==> src/rtl/tt_um_my_processor.sv <==
// 8-bit accumulator CPU tile: 16-byte serially loaded program memory.
// Define DEMO_ROM_EN to preload a counter demo program on every reset.
module tt_um_my_processor (
  input  logic       clk,
  input  logic       rst_n,
  input  logic       ena,
  input  logic [7:0] ui_in,
  input  logic [7:0] uio_in,
  output logic [7:0] uo_out,
  output logic [7:0] uio_out,
  output logic [7:0] uio_oe
);

  localparam logic [3:0] OP_NOP  = 4'h0;
  localparam logic [3:0] OP_LDI  = 4'h1;
  localparam logic [3:0] OP_LDH  = 4'h2;
  localparam logic [3:0] OP_ADDI = 4'h3;
  localparam logic [3:0] OP_ADD  = 4'h4;
  localparam logic [3:0] OP_SUB  = 4'h5;
  localparam logic [3:0] OP_AND  = 4'h6;
  localparam logic [3:0] OP_OR   = 4'h7;
  localparam logic [3:0] OP_XOR  = 4'h8;
  localparam logic [3:0] OP_MOV  = 4'h9;
  localparam logic [3:0] OP_LDR  = 4'hA;
  localparam logic [3:0] OP_IN   = 4'hB;
  localparam logic [3:0] OP_OUT  = 4'hC;
  localparam logic [3:0] OP_JMP  = 4'hD;
  localparam logic [3:0] OP_JZ   = 4'hE;
  localparam logic [3:0] OP_HLT  = 4'hF;

  // the port keeps its harness name but is an active-high reset
  logic rst;
  assign rst = rst_n;

  logic [3:0] pc;
  logic [7:0] acc;
  logic [7:0] rf [4];
  logic       z_q;
  logic       c_q;
  logic       halt;
  logic [7:0] out_q;
  logic [7:0] mem [16];

  logic       prog;
  logic [3:0] prog_addr;
  assign prog      = uio_in[7];
  assign prog_addr = uio_in[3:0];

  logic       unused_pins;
  assign unused_pins = &{1'b0, ena, uio_in[6:4]};

  logic [7:0] instr;
  logic [3:0] op;
  logic [3:0] k;
  logic [1:0] r;
  logic [7:0] rv;
  assign instr = mem[pc];
  assign op    = instr[7:4];
  assign k     = instr[3:0];
  assign r     = k[1:0];
  assign rv    = rf[r];

  logic [7:0] addend;
  logic [8:0] sum;
  logic [8:0] diff;
  assign addend = (op == OP_ADDI) ? {4'h0, k} : rv;
  assign sum    = {1'b0, acc} + {1'b0, addend};
  assign diff   = {1'b0, acc} - {1'b0, rv};

  logic [7:0] acc_n;
  logic [3:0] pc_n;
  logic       c_n;
  logic       z_n;
  logic       z_upd;
  logic       halt_n;
  logic [7:0] out_n;
  logic       rf_we;

  always_comb begin
    acc_n  = acc;
    pc_n   = pc + 4'd1;
    c_n    = c_q;
    z_upd  = 1'b0;
    halt_n = halt;
    out_n  = out_q;
    rf_we  = 1'b0;
    unique case (op)
      OP_NOP: ;
      OP_LDI: begin
        acc_n = {4'h0, k};
        z_upd = 1'b1;
      end
      OP_LDH: begin
        acc_n = {k, acc[3:0]};
        z_upd = 1'b1;
      end
      OP_ADDI, OP_ADD: begin
        acc_n = sum[7:0];
        c_n   = sum[8];
        z_upd = 1'b1;
      end
      OP_SUB: begin
        acc_n = diff[7:0];
        c_n   = diff[8];
        z_upd = 1'b1;
      end
      OP_AND: begin
        acc_n = acc & rv;
        z_upd = 1'b1;
      end
      OP_OR: begin
        acc_n = acc | rv;
        z_upd = 1'b1;
      end
      OP_XOR: begin
        acc_n = acc ^ rv;
        z_upd = 1'b1;
      end
      OP_MOV: rf_we = 1'b1;
      OP_LDR: begin
        acc_n = rv;
        z_upd = 1'b1;
      end
      OP_IN: begin
        acc_n = ui_in;
        z_upd = 1'b1;
      end
      OP_OUT: out_n = acc;
      OP_JMP: pc_n = k;
      OP_JZ:  pc_n = z_q ? k : pc + 4'd1;
      OP_HLT: halt_n = 1'b1;
      default: ;
    endcase
    z_n = z_upd ? (acc_n == 8'h00) : z_q;
  end

  always_ff @(posedge clk) begin
    if (rst) begin
      pc    <= 4'h0;
      acc   <= 8'h00;
      z_q   <= 1'b0;
      c_q   <= 1'b0;
      halt  <= 1'b0;
      out_q <= 8'h00;
      for (int i = 0; i < 4; i++) rf[i] <= 8'h00;
    end else if (prog) begin
      pc   <= 4'h0;
      halt <= 1'b0;
    end else if (!halt) begin
      pc    <= pc_n;
      acc   <= acc_n;
      z_q   <= z_n;
      c_q   <= c_n;
      halt  <= halt_n;
      out_q <= out_n;
      if (rf_we) rf[r] <= acc;
    end
  end

  // program memory is never cleared; only the demo build preloads it
  always_ff @(posedge clk) begin
    if (rst) begin
`ifdef DEMO_ROM_EN
      for (int i = 0; i < 16; i++) mem[i] <= 8'hF0;
      mem[0] <= 8'h10;
      mem[1] <= 8'hC0;
      mem[2] <= 8'h31;
      mem[3] <= 8'hD1;
`else
      ;
`endif
    end else if (prog) begin
      mem[prog_addr] <= ui_in;
    end
  end

  assign uo_out  = out_q;
  assign uio_out = 8'h00;
  assign uio_oe  = 8'h00;

endmodule

==> config.mk <==
export PLATFORM = ihp-sg13g2
export DESIGN_NAME = tt_um_my_processor
export DESIGN_NICKNAME = d
export VERILOG_FILES = /design/src/rtl/tt_um_my_processor.sv
export SDC_FILE = /design/constraint.sdc
export NUM_CORES = 1
export LEC_CHECK = 0
export ABC_AREA = 1
export BUFFER_PORTS_ARGS = -buffer_cell sg13g2_buf_2
export CAP_MARGIN = 40
export CORE_MARGIN = 20
export CORE_UTILIZATION = 55
export DETAILED_ROUTE_END_ITERATION = 7
export PLACE_DENSITY = 0.71
export SLEW_MARGIN = 20
export SYNTH_ARGS = -nofsm -noshare
export SYNTH_HDL_FRONTEND = slang
export SYNTH_SLANG_ARGS = --single-unit
==> constraint.sdc <==
create_clock -name clk -period 3.2 [get_ports clk]
set_input_delay 0.32 -clock clk [delete_from_list [all_inputs] [get_ports clk]]
set_output_delay 0.32 -clock clk [all_outputs]
set_load 0.02 [all_outputs]
* Word-level counts from Yosys, hierarchy flattened
Memory sizes are Yosys's and may differ from the RTL's. A register that Yosys moved wholly into a read port is not among the register bits. Cells that the tools add are included.
Word-level totals: flip-flop bits (word level) 22, RAM bits 160, bits of input ports 19, output and inout port bits 24, word-level logic and storage cells 61, memories 2
Operators by class: $add $sub $neg 3, eq/ne operators 15, muxes and demuxes 23, bitwise logic cells 5, reductions and logical operators 8
Memory list:
- mem | depth 16, bits a word 8, read ports 1, clocked after memory_dff 1, wr ports 1, line 42 | logic [7:0] mem [16];
- rf | depth 4, bits a word 8, read ports 1, clocked after memory_dff 0, wr ports 4, line 37 | logic [7:0] rf [4];
Operator list (number):
- 8-bit one-hot mux with 9 select lines | 1
- 4-bit == test (second input constant) | 8
- 4-bit by 3-bit == test with 1-bit output (second input constant) | 4
- 8-bit 2-to-1 mux | 2
- 1-bit 2-to-1 mux | 15
- 4-bit 2-to-1 mux | 3
- 10-bit OR reduction | 1
- 8-bit adder | 1
- 8-bit bitwise AND | 1
- 4-bit by 2-bit == test with 1-bit output (second input constant) | 2
- 8-bit logical NOT | 1
- 8-bit bitwise OR | 1
- 4-bit one-hot mux with 2 select lines | 1
- 8-bit OR reduction | 1
- 8-bit subtractor | 1
- 8-bit bitwise XOR | 1
- 3-bit AND reduction | 2
- 4-bit by 1-bit adder with 4-bit output (second input constant) | 1
- 4-bit by 1-bit == test with 1-bit output (second input constant) | 1
- 2-bit OR reduction | 2
- 2-bit 2-to-1 mux | 1
- 1-bit NOT | 2
- 2-bit AND reduction | 1

* Depth between registers and ports, before layout
Gate-level depths: netlist of the first run.
depth in word-level cells 9, gate-level depth with buffers 33, mapped depth without buffers 30

* Worst setup path before layout of the first run
No wires, ideal clock.
path type flip-flop to flip-flop, start point reg with a tool-made name, end point reg z_q, library setup time 0.124 ns, data arrival time 2.259 ns, data required time 3.076 ns, setup slack 0.817 ns, cell stages (with the launch flop) 32, path buffers 4, clock period less this slack 2.383 ns, cell sequence dfrbpq_1 > buf_16 > buf_16 > buf_16 > buf_16 > a21oi_2 > o21ai_1 > nand3_1 > nor2b_1 > nor2_2 > nand3_1 > nand2_2 > nand2_2 > nand2_2 > nand3_1 > nor2_2 > nor2_1 > nand2_2 > nand2_1 > xnor2_1 > nand2_1 > nand2_2 > nand2_2 > nand2_1 > nand2_2 > nand2_1 > nand2_2 > nand3_1 > nand2_2 > nor2_2 > nand3_1 > a21oi_1
RTL lines:
- end signal, assigned | line 152 | z_q <= z_n;
- end, declared | line 38 | logic z_q;

==> flow_summary_export.csv, run 1 <==
group,metric,value,unit
outcome,outcome,"complete, but fails checks",
outcome,failed_checks,"max-fanout violations",
timing,period_minus_slack,2.96,ns
detailed_routing,wl_metal3,17800,um
timing,setup_viol,0,
min_path,hold_class,"primary input to flip-flop",
detailed_routing,drt_pass1_iterations,4,
logic_synthesis,synth_cell_types,32,
floorplanning,ios,43,
critical_path,end_kind,"flip-flop",
floorplanning,rows,47,
global_routing,first_global_vias,9039,
placed_design,dpl_worst_slack,0.0684,ns
clocking,clockBufferDepth,3,
flow_run,max_cap_violations,0,
finish,area_growth,18.0,%
finish,final_nets,1618,
critical_path,path_max_fanout,8,
placed_design,gp_congestion,0.502,
clocking,clk_latency,0.37,ns
critical_path,crit_slowest_cell,"dfrbpq_2",
floorplanning,coreArea,32400,um2
timing,relSlewSlack,78.4,%
clocking,htreeDepth,5,
timing,hold_viol_final,0,
global_routing,grt_usage,10.1,%
timing,timing.final.crit_share,92.5,%
detailed_routing,post_drt_via_cell_ratio,5.67,
critical_path,crit_path_start_kind,"flip-flop",
global_routing,grt_pass1_wl,58000,um
power,p_leak,783,nW
detailed_routing,drtAntennaViolNets,0,
clocking,clkTransAtPathRegs,0.03,ns
finish,diodes,0,
global_routing,grt_max_degree,17,
logic_synthesis,ys_seq_elements,186,
detailed_routing,dr_wl_metal4,1460,um
global_routing,antenna_found_initial,0,
logic_synthesis,avgSynthCellArea,14.2,um2
logic_synthesis,synth-seq-area-share,49.5,%
timing,drv_slew,0,
clocking,clock_sinks,186,
critical_path,crit_top_cell,"nand2_2",
logic_synthesis,synth_cells,1294,
timing,finalClockSkew,0.00685,ns
critical_path,endpoint,"z_q",
logic_synthesis,syn_area,18400,um2
critical_path,crit_arrival,3.21,ns
critical_path,cp_num_cells,32,
timing,max_freq,338,MHz
timing,worst_pin_slew,0.541,ns
critical_path,crit_family,"simple AND/OR/NAND/NOR gates",
detailed_routing,drcViolationCount,0,
logic_synthesis,yosys_warnings,1,
detailed_routing,metal2_length,17900,um
global_routing,grt_overflow,0,
clocking,cts_made_buffers,49,
critical_path,rrSetupSlack,0.24,ns
placed_design,port_buffers,22,
detailed_routing,wl_per_cell,23.2,um
critical_path,worstSetupPathType,"flip-flop to flip-flop",
timing,drv_fanout,1,
finish,drive_gt1_share,8.17,%
detailed_routing,dr_total_vias,9086,
critical_path,path_buf_inv,4,
floorplanning,die_h,223,um
floorplanning,fp.dieArea,49700,um2
critical_path,cp.required,3.44,ns
timing,fin_ws,0.239,ns
power,pwr_density_cell,314,nW/um2
floorplanning,die_w,223,um
critical_path,worstReg2RegEnd,"z_q",
detailed_routing,drt_iter0_drc,353,
critical_path,reg2reg_depth,32,
power,ir_drop,0.00805,V
critical_path,slowest_delay,0.26,ns
finish,finalCoreUtilization,67.0,%
floorplanning,initial_core_util,56.8,%
floorplanning,floorplan.tapcells,0,
clocking,ctsRootBufferMaster,"buf_8",
clocking,tritoncts,"done",
placed_design,dp_hpwl,28200,um
detailed_routing,drt-total-wl,37100,um
cell type report:
| cell class | instances | area [um2] |
|---|---|---|
| sequential | 186 | 9120 |
| tie | 202 | 1470 |
| fill | 1639 | 10700 |
| multi-input combinational | 901 | 7660 |
| inverter | 114 | 642 |
| clock buffer | 49 | 1500 |
| clock inverter | 6 | 32.7 |
| timing repair buffer | 145 | 1300 |
sequential cells by signal (all words and copies together), names as in the netlist, named ones only:
signal / flops
uo_out: 8
rf: 32
z_q: 1
acc: 8
pc: 4
mem: 128
halt: 1
worst min path at each step:
| stage | cells past startpoint | endpoint | slack (ns) | start |
|---|---|---|---|---|
| global placement | 2 | uo_out[5] | 0.28 | uo_out[5] |
| floorplan | 2 | mem[12][2] | 0.27 | mem[12][2] |
| CTS | 2 | z_q | 0.14 | rst_n |
| global route | 2 | z_q | 0.13 | rst_n |
| finish | 2 | z_q | 0.15 | rst_n |
| detailed placement | 2 | uo_out[6] | 0.28 | uo_out[6] |
metal layers:
metal	GRT usage, %	up-vias	share of wire [%]
Metal1	-	4779	-
Metal2	23.1	4076	48
Metal3	17.5	225	48
Metal4	0.0892	6	3.9
Metal5	0	-	0.043
layout by cell type, fill, tap and decap left out:
| cell type | netlist | routed |
|---|---|---|
| buf_1 | 67 | 99 |
| nand2b_1 | 17 | 17 |
| nand4_1 | 3 | 3 |
| o21ai_1 | 238 | 238 |
| nor2b_1 | 5 | 5 |
| buf_2 | 7 | 32 |
| dfrbpq_1 | 186 | 184 |
| nor4_1 | 4 | 4 |
| nand3_1 | 95 | 95 |
| nand2_1 | 331 | 329 |
| xor2_1 | 2 | 2 |
| buf_16 | 4 | 16 |
| a21o_1 | 2 | 2 |
| inv_2 | 2 | 2 |
| inv_1 | 110 | 116 |
| nor3_1 | 8 | 8 |
| tiehi | 1 | 186 |
| a22oi_1 | 14 | 14 |
| tielo | 1 | 16 |
| nor2_1 | 63 | 60 |
| a21oi_1 | 70 | 70 |
| dfrbpq_2 | 0 | 2 |
| nand2_2 | 16 | 18 |
| buf_4 | 5 | 4 |
| and2_1 | 6 | 6 |
| inv_4 | 1 | 1 |
| a21oi_2 | 1 | 1 |
| xnor2_1 | 5 | 5 |
| inv_8 | 1 | 1 |
| nor2_2 | 8 | 11 |
| nand3b_1 | 10 | 10 |
| buf_8 | 8 | 43 |
| a221oi_1 | 3 | 3 |
logic make-up after synthesis:
| kind of cell | after synthesis | synth area share, % |
|---|---|---|
| XOR/XNOR | 7 | 0.552 |
| buffers and inverters | 205 | 8.88 |
| AND/OR/NAND/NOR | 566 | 24.5 |
| AO/OA/AOI/OAI | 328 | 16.5 |
| flip-flops | 186 | 49.5 |
| other | 2 | 0.0789 |
worst reg2reg max path: cells and delay by family (launching register included):
kind	cells	stage delay (ns)
and+or+nand+nor	22	1.70
buffers and inverters	4	0.42
AOI/OAI and AO/OA	5	0.36
DFF	1	0.26
xor gates and xnor gates	1	0.10
power by group:
part           switching, mW  internal (mW)
combinational          0.588          0.327
sequential             0.119           3.56
clock                  0.742           1.49
total                   1.45           5.38
stage by stage:
stage	total power, mW	cell area (um2)	hold slack (ns)	TNS (ns)	cells
global route	7.09	21700	0.134	-0.0139	1603
global placement	4.55	20000	0.277	0	1537
detailed placement	4.58	20000	0.279	0	1537
CTS	6.81	21600	0.140	0	1592
finish	6.83	21700	0.149	0	1603
floorplan	4.35	19900	0.266	0	1494
cell usage after synthesis:
master	number	share of area, %
nand2_1	331	13
o21ai_1	238	12
dfrbpq_1	186	50
inv_1	110	3.3
nand3_1	95	4.7
a21oi_1	70	3.5
buf_1	67	2.6
nor2_1	63	2.5
nand2b_1	17	0.84
nand2_2	16	0.95
a22oi_1	14	0.83
nand3b_1	10	0.69
buf_8	8	1.0
nor2_2	8	0.47
nor3_1	8	0.39
buf_2	7	0.35
and2_1	6	0.30
buf_4	5	0.39
nor2b_1	5	0.25
xnor2_1	5	0.39
buf_16	4	0.99
nor4_1	4	0.24
a221oi_1	3	0.24
nand4_1	3	0.18
a21o_1	2	0.14
inv_2	2	0.079
xor2_1	2	0.16
a21oi_2	1	0.079
inv_4	1	0.059
inv_8	1	0.099
tiehi	1	0.039
tielo	1	0.039
timing repair:
item | CTS | global route
hold buffers | 0 | 0
hold endpoints to repair | 0 | 0
endpoints found under the setup margin | 0 | 5
resized for setup | 0 | 11
setup buffers | 0 | 11
No activity file was read; power rests on OpenSTA's default activity.
==> run 2: changes to the inputs <==
- PLACE_DENSITY: 0.71 -> 0.78
==> run 2 against run 1 <==
Routed wire length shrank 3.5%. Combinational power shrank 0.8%. Critical path depth is the same. Largest cell class unchanged. Clock-buffer cell count is the same. Sequential cell count is the same. Worst setup slack gained 0.036 ns. The flow still finishes with violations (max-fanout violations). Cell count shrank 0.37%.
==> flow_summary_export.csv, run 2 (synthesis gave the netlist of run 1 again) <==
group,metric,value,unit
outcome,outcome,"complete, but fails checks",
outcome,failed_checks,"max-fanout violations",
timing,relSlewSlack,84.1,%
critical_path,cp.required,3.45,ns
clocking,cts_made_buffers,49,
global_routing,grt.busiest_layer,"Metal2",
global_routing,antenna_found_initial,0,
floorplanning,floorplan.tapcells,0,
placed_design,gp_congestion,0.480,
timing,drv_slew,0,
global_routing,metal3_usage,16.8,%
floorplanning,fp.dieArea,49700,um2
detailed_routing,dr_total_vias,9075,
clocking,clock_sinks,186,
power,p_leak,786,nW
floorplanning,coreArea,32400,um2
timing,max_freq,342,MHz
power,finalPower,6.81,mW
timing,drv_fanout,1,
power,p_int,5.38,mW
finish,final_common_cell,"nand2_1",
timing,finalClockSkew,0.00860,ns
critical_path,path_max_fanout,8,
clocking,clockBufferDepth,3,
detailed_routing,post_drt_via_cell_ratio,5.68,
global_routing,grt.metal4_usage,0.196,%
clocking,clk_latency,0.37,ns
global_routing,first_global_vias,9091,
global_routing,grt_overflow,0,
timing,hold_viol_final,0,
clocking,ctsRootBufferMaster,"buf_8",
min_path,hold_class,"primary input to flip-flop",
clocking,clkTransAtPathRegs,0.03,ns
power,pwr-share-clk,32.6,%
finish,final_nets,1612,
detailed_routing,wl_per_cell,22.4,um
finish,largest_reg_flops,128,
critical_path,end_kind,"flip-flop",
floorplanning,die_h,223,um
timing,timing.final.crit_share,91.4,%
placed_design,port_buffers,22,
floorplanning,ios,43,
finish,top_register,"mem",
critical_path,crit_path_start_kind,"flip-flop",
detailed_routing,drcViolationCount,0,
global_routing,grt_pass1_wl,56400,um
timing,period_minus_slack,2.93,ns
finish,area_growth,17.3,%
finish,diodes,0,
floorplanning,rows,47,
timing,setup_tns,0,ns
timing,fin_ws,0.274,ns
clocking,htreeDepth,5,
global_routing,grt_usage,9.71,%
floorplanning,die_w,223,um
detailed_routing,drtAntennaViolNets,0,
global_routing,grt.metal2_usage,22.4,%
finish,mostFrequentLayoutCells,"nand2_1, o21ai_1, tiehi, dfrbpq_1, inv_1",
detailed_routing,drt-total-wl,35800,um
critical_path,worstSetupPathType,"flip-flop to flip-flop",
power,swShare,21.0,%
power,switchingPower,1.43,mW
critical_path,slowest_delay,0.25,ns
critical_path,crit_arrival,3.17,ns
power,pwr_density_cell,315,nW/um2
detailed_routing,drt_iter0_drc,619,
critical_path,crit_slowest_cell,"dfrbpq_2",
flow_run,max_cap_violations,0,
power,p_seq_share,54.1,%
timing,setup_viol,0,
finish,largest_registers,"mem (128), rf (32)",
finish,stdcell_count,1597,
floorplanning,initial_core_util,56.8,%
clocking,tritoncts,"done",
placed_design,place_inst,1539,
timing,worst_pin_slew,0.400,ns
placed_design,dp_hpwl,27800,um
finish,drive_gt1_share,8.20,%
power,pwr-share-comb,13.3,%
detailed_routing,drt_pass1_iterations,5,
critical_path,crit_top_cell,"nand2_2",
power,ir_drop,0.00413,V
global_routing,grt_max_degree,17,
placed_design,dpl_worst_slack,0.100,ns
==> run 2: cell types whose count changed in the layout (fill, tap and decap cells not counted), sizes merged <==
cell	delta
buf	-6
==> run 2: power by group through the flow <==
stage / Sequential, mW / Combinational, mW / Clock [mW]
2_1_floorplan: 3.66 / 0.691 / 0
5_1_grt: 3.70 / 1.02 / 2.35
4_1_cts: 3.68 / 0.877 / 2.24
6_report: 3.68 / 0.908 / 2.22
3_5_place_dp: 3.71 / 0.870 / 0
3_3_place_gp: 3.70 / 0.833 / 0
==> run 2: path summary, 6_finish.rpt <==
path,startpoint,end,slack [ns],depth (start not counted)
worst min register to register,uo_out[5],uo_out[5],0.28,2
worst max-delay path,flip-flop,z_q,0.27,32
worst min-delay path,rst_n,z_q,0.15,2
worst max register to register,flip-flop,z_q,0.27,32
==> run 2: timing repair <==
item / 4_1_cts / 5_1_grt
resized for setup: 0 / 20
hold buffers: 0 / 0
setup buffers: 0 / 3
endpoints found under the setup margin: 0 / 4
==> run 2: critical path, delay by kind of cell, from the launching register on <==
| kind | cells | cell delay, ns |
|---|---|---|
| compound gates | 1 | 0.07 |
| xor+xnor | 1 | 0.12 |
| buf+inv | 6 | 0.54 |
| flops | 1 | 0.25 |
| simple gates | 24 | 1.83 |
==> run 2: layer usage <==
| metal | vias up | part of all wire, % | wire length (um) |
|---|---|---|---|
| Metal1 | 4761 | - | - |
| Metal2 | 4069 | 49 | 17400 |
| Metal3 | 239 | 48 | 17100 |
| Metal4 | 6 | 3.7 | 1320 |
| Metal5 | - | 0.073 | 26 |
==> run 2: stage by stage <==
stage,hold slack [ns],area [um2],util [%]
global placement,0.275,20000,61.6
CTS,0.118,21500,66.3
detailed placement,0.279,20000,61.6
floorplan,0.266,19900,-
finish,0.147,21600,66.6
global route,0.125,21600,66.6
==> run 2: layout make-up <==
cell class | count | area (um2)
multi-input cells | 901 | 7660
flip-flops and latches | 186 | 9120
clock buffers | 49 | 1500
clock inverters | 6 | 32.7
inverters | 114 | 642
tie cells | 202 | 1470
repair buffers | 139 | 1170
fillers | 1662 | 10800
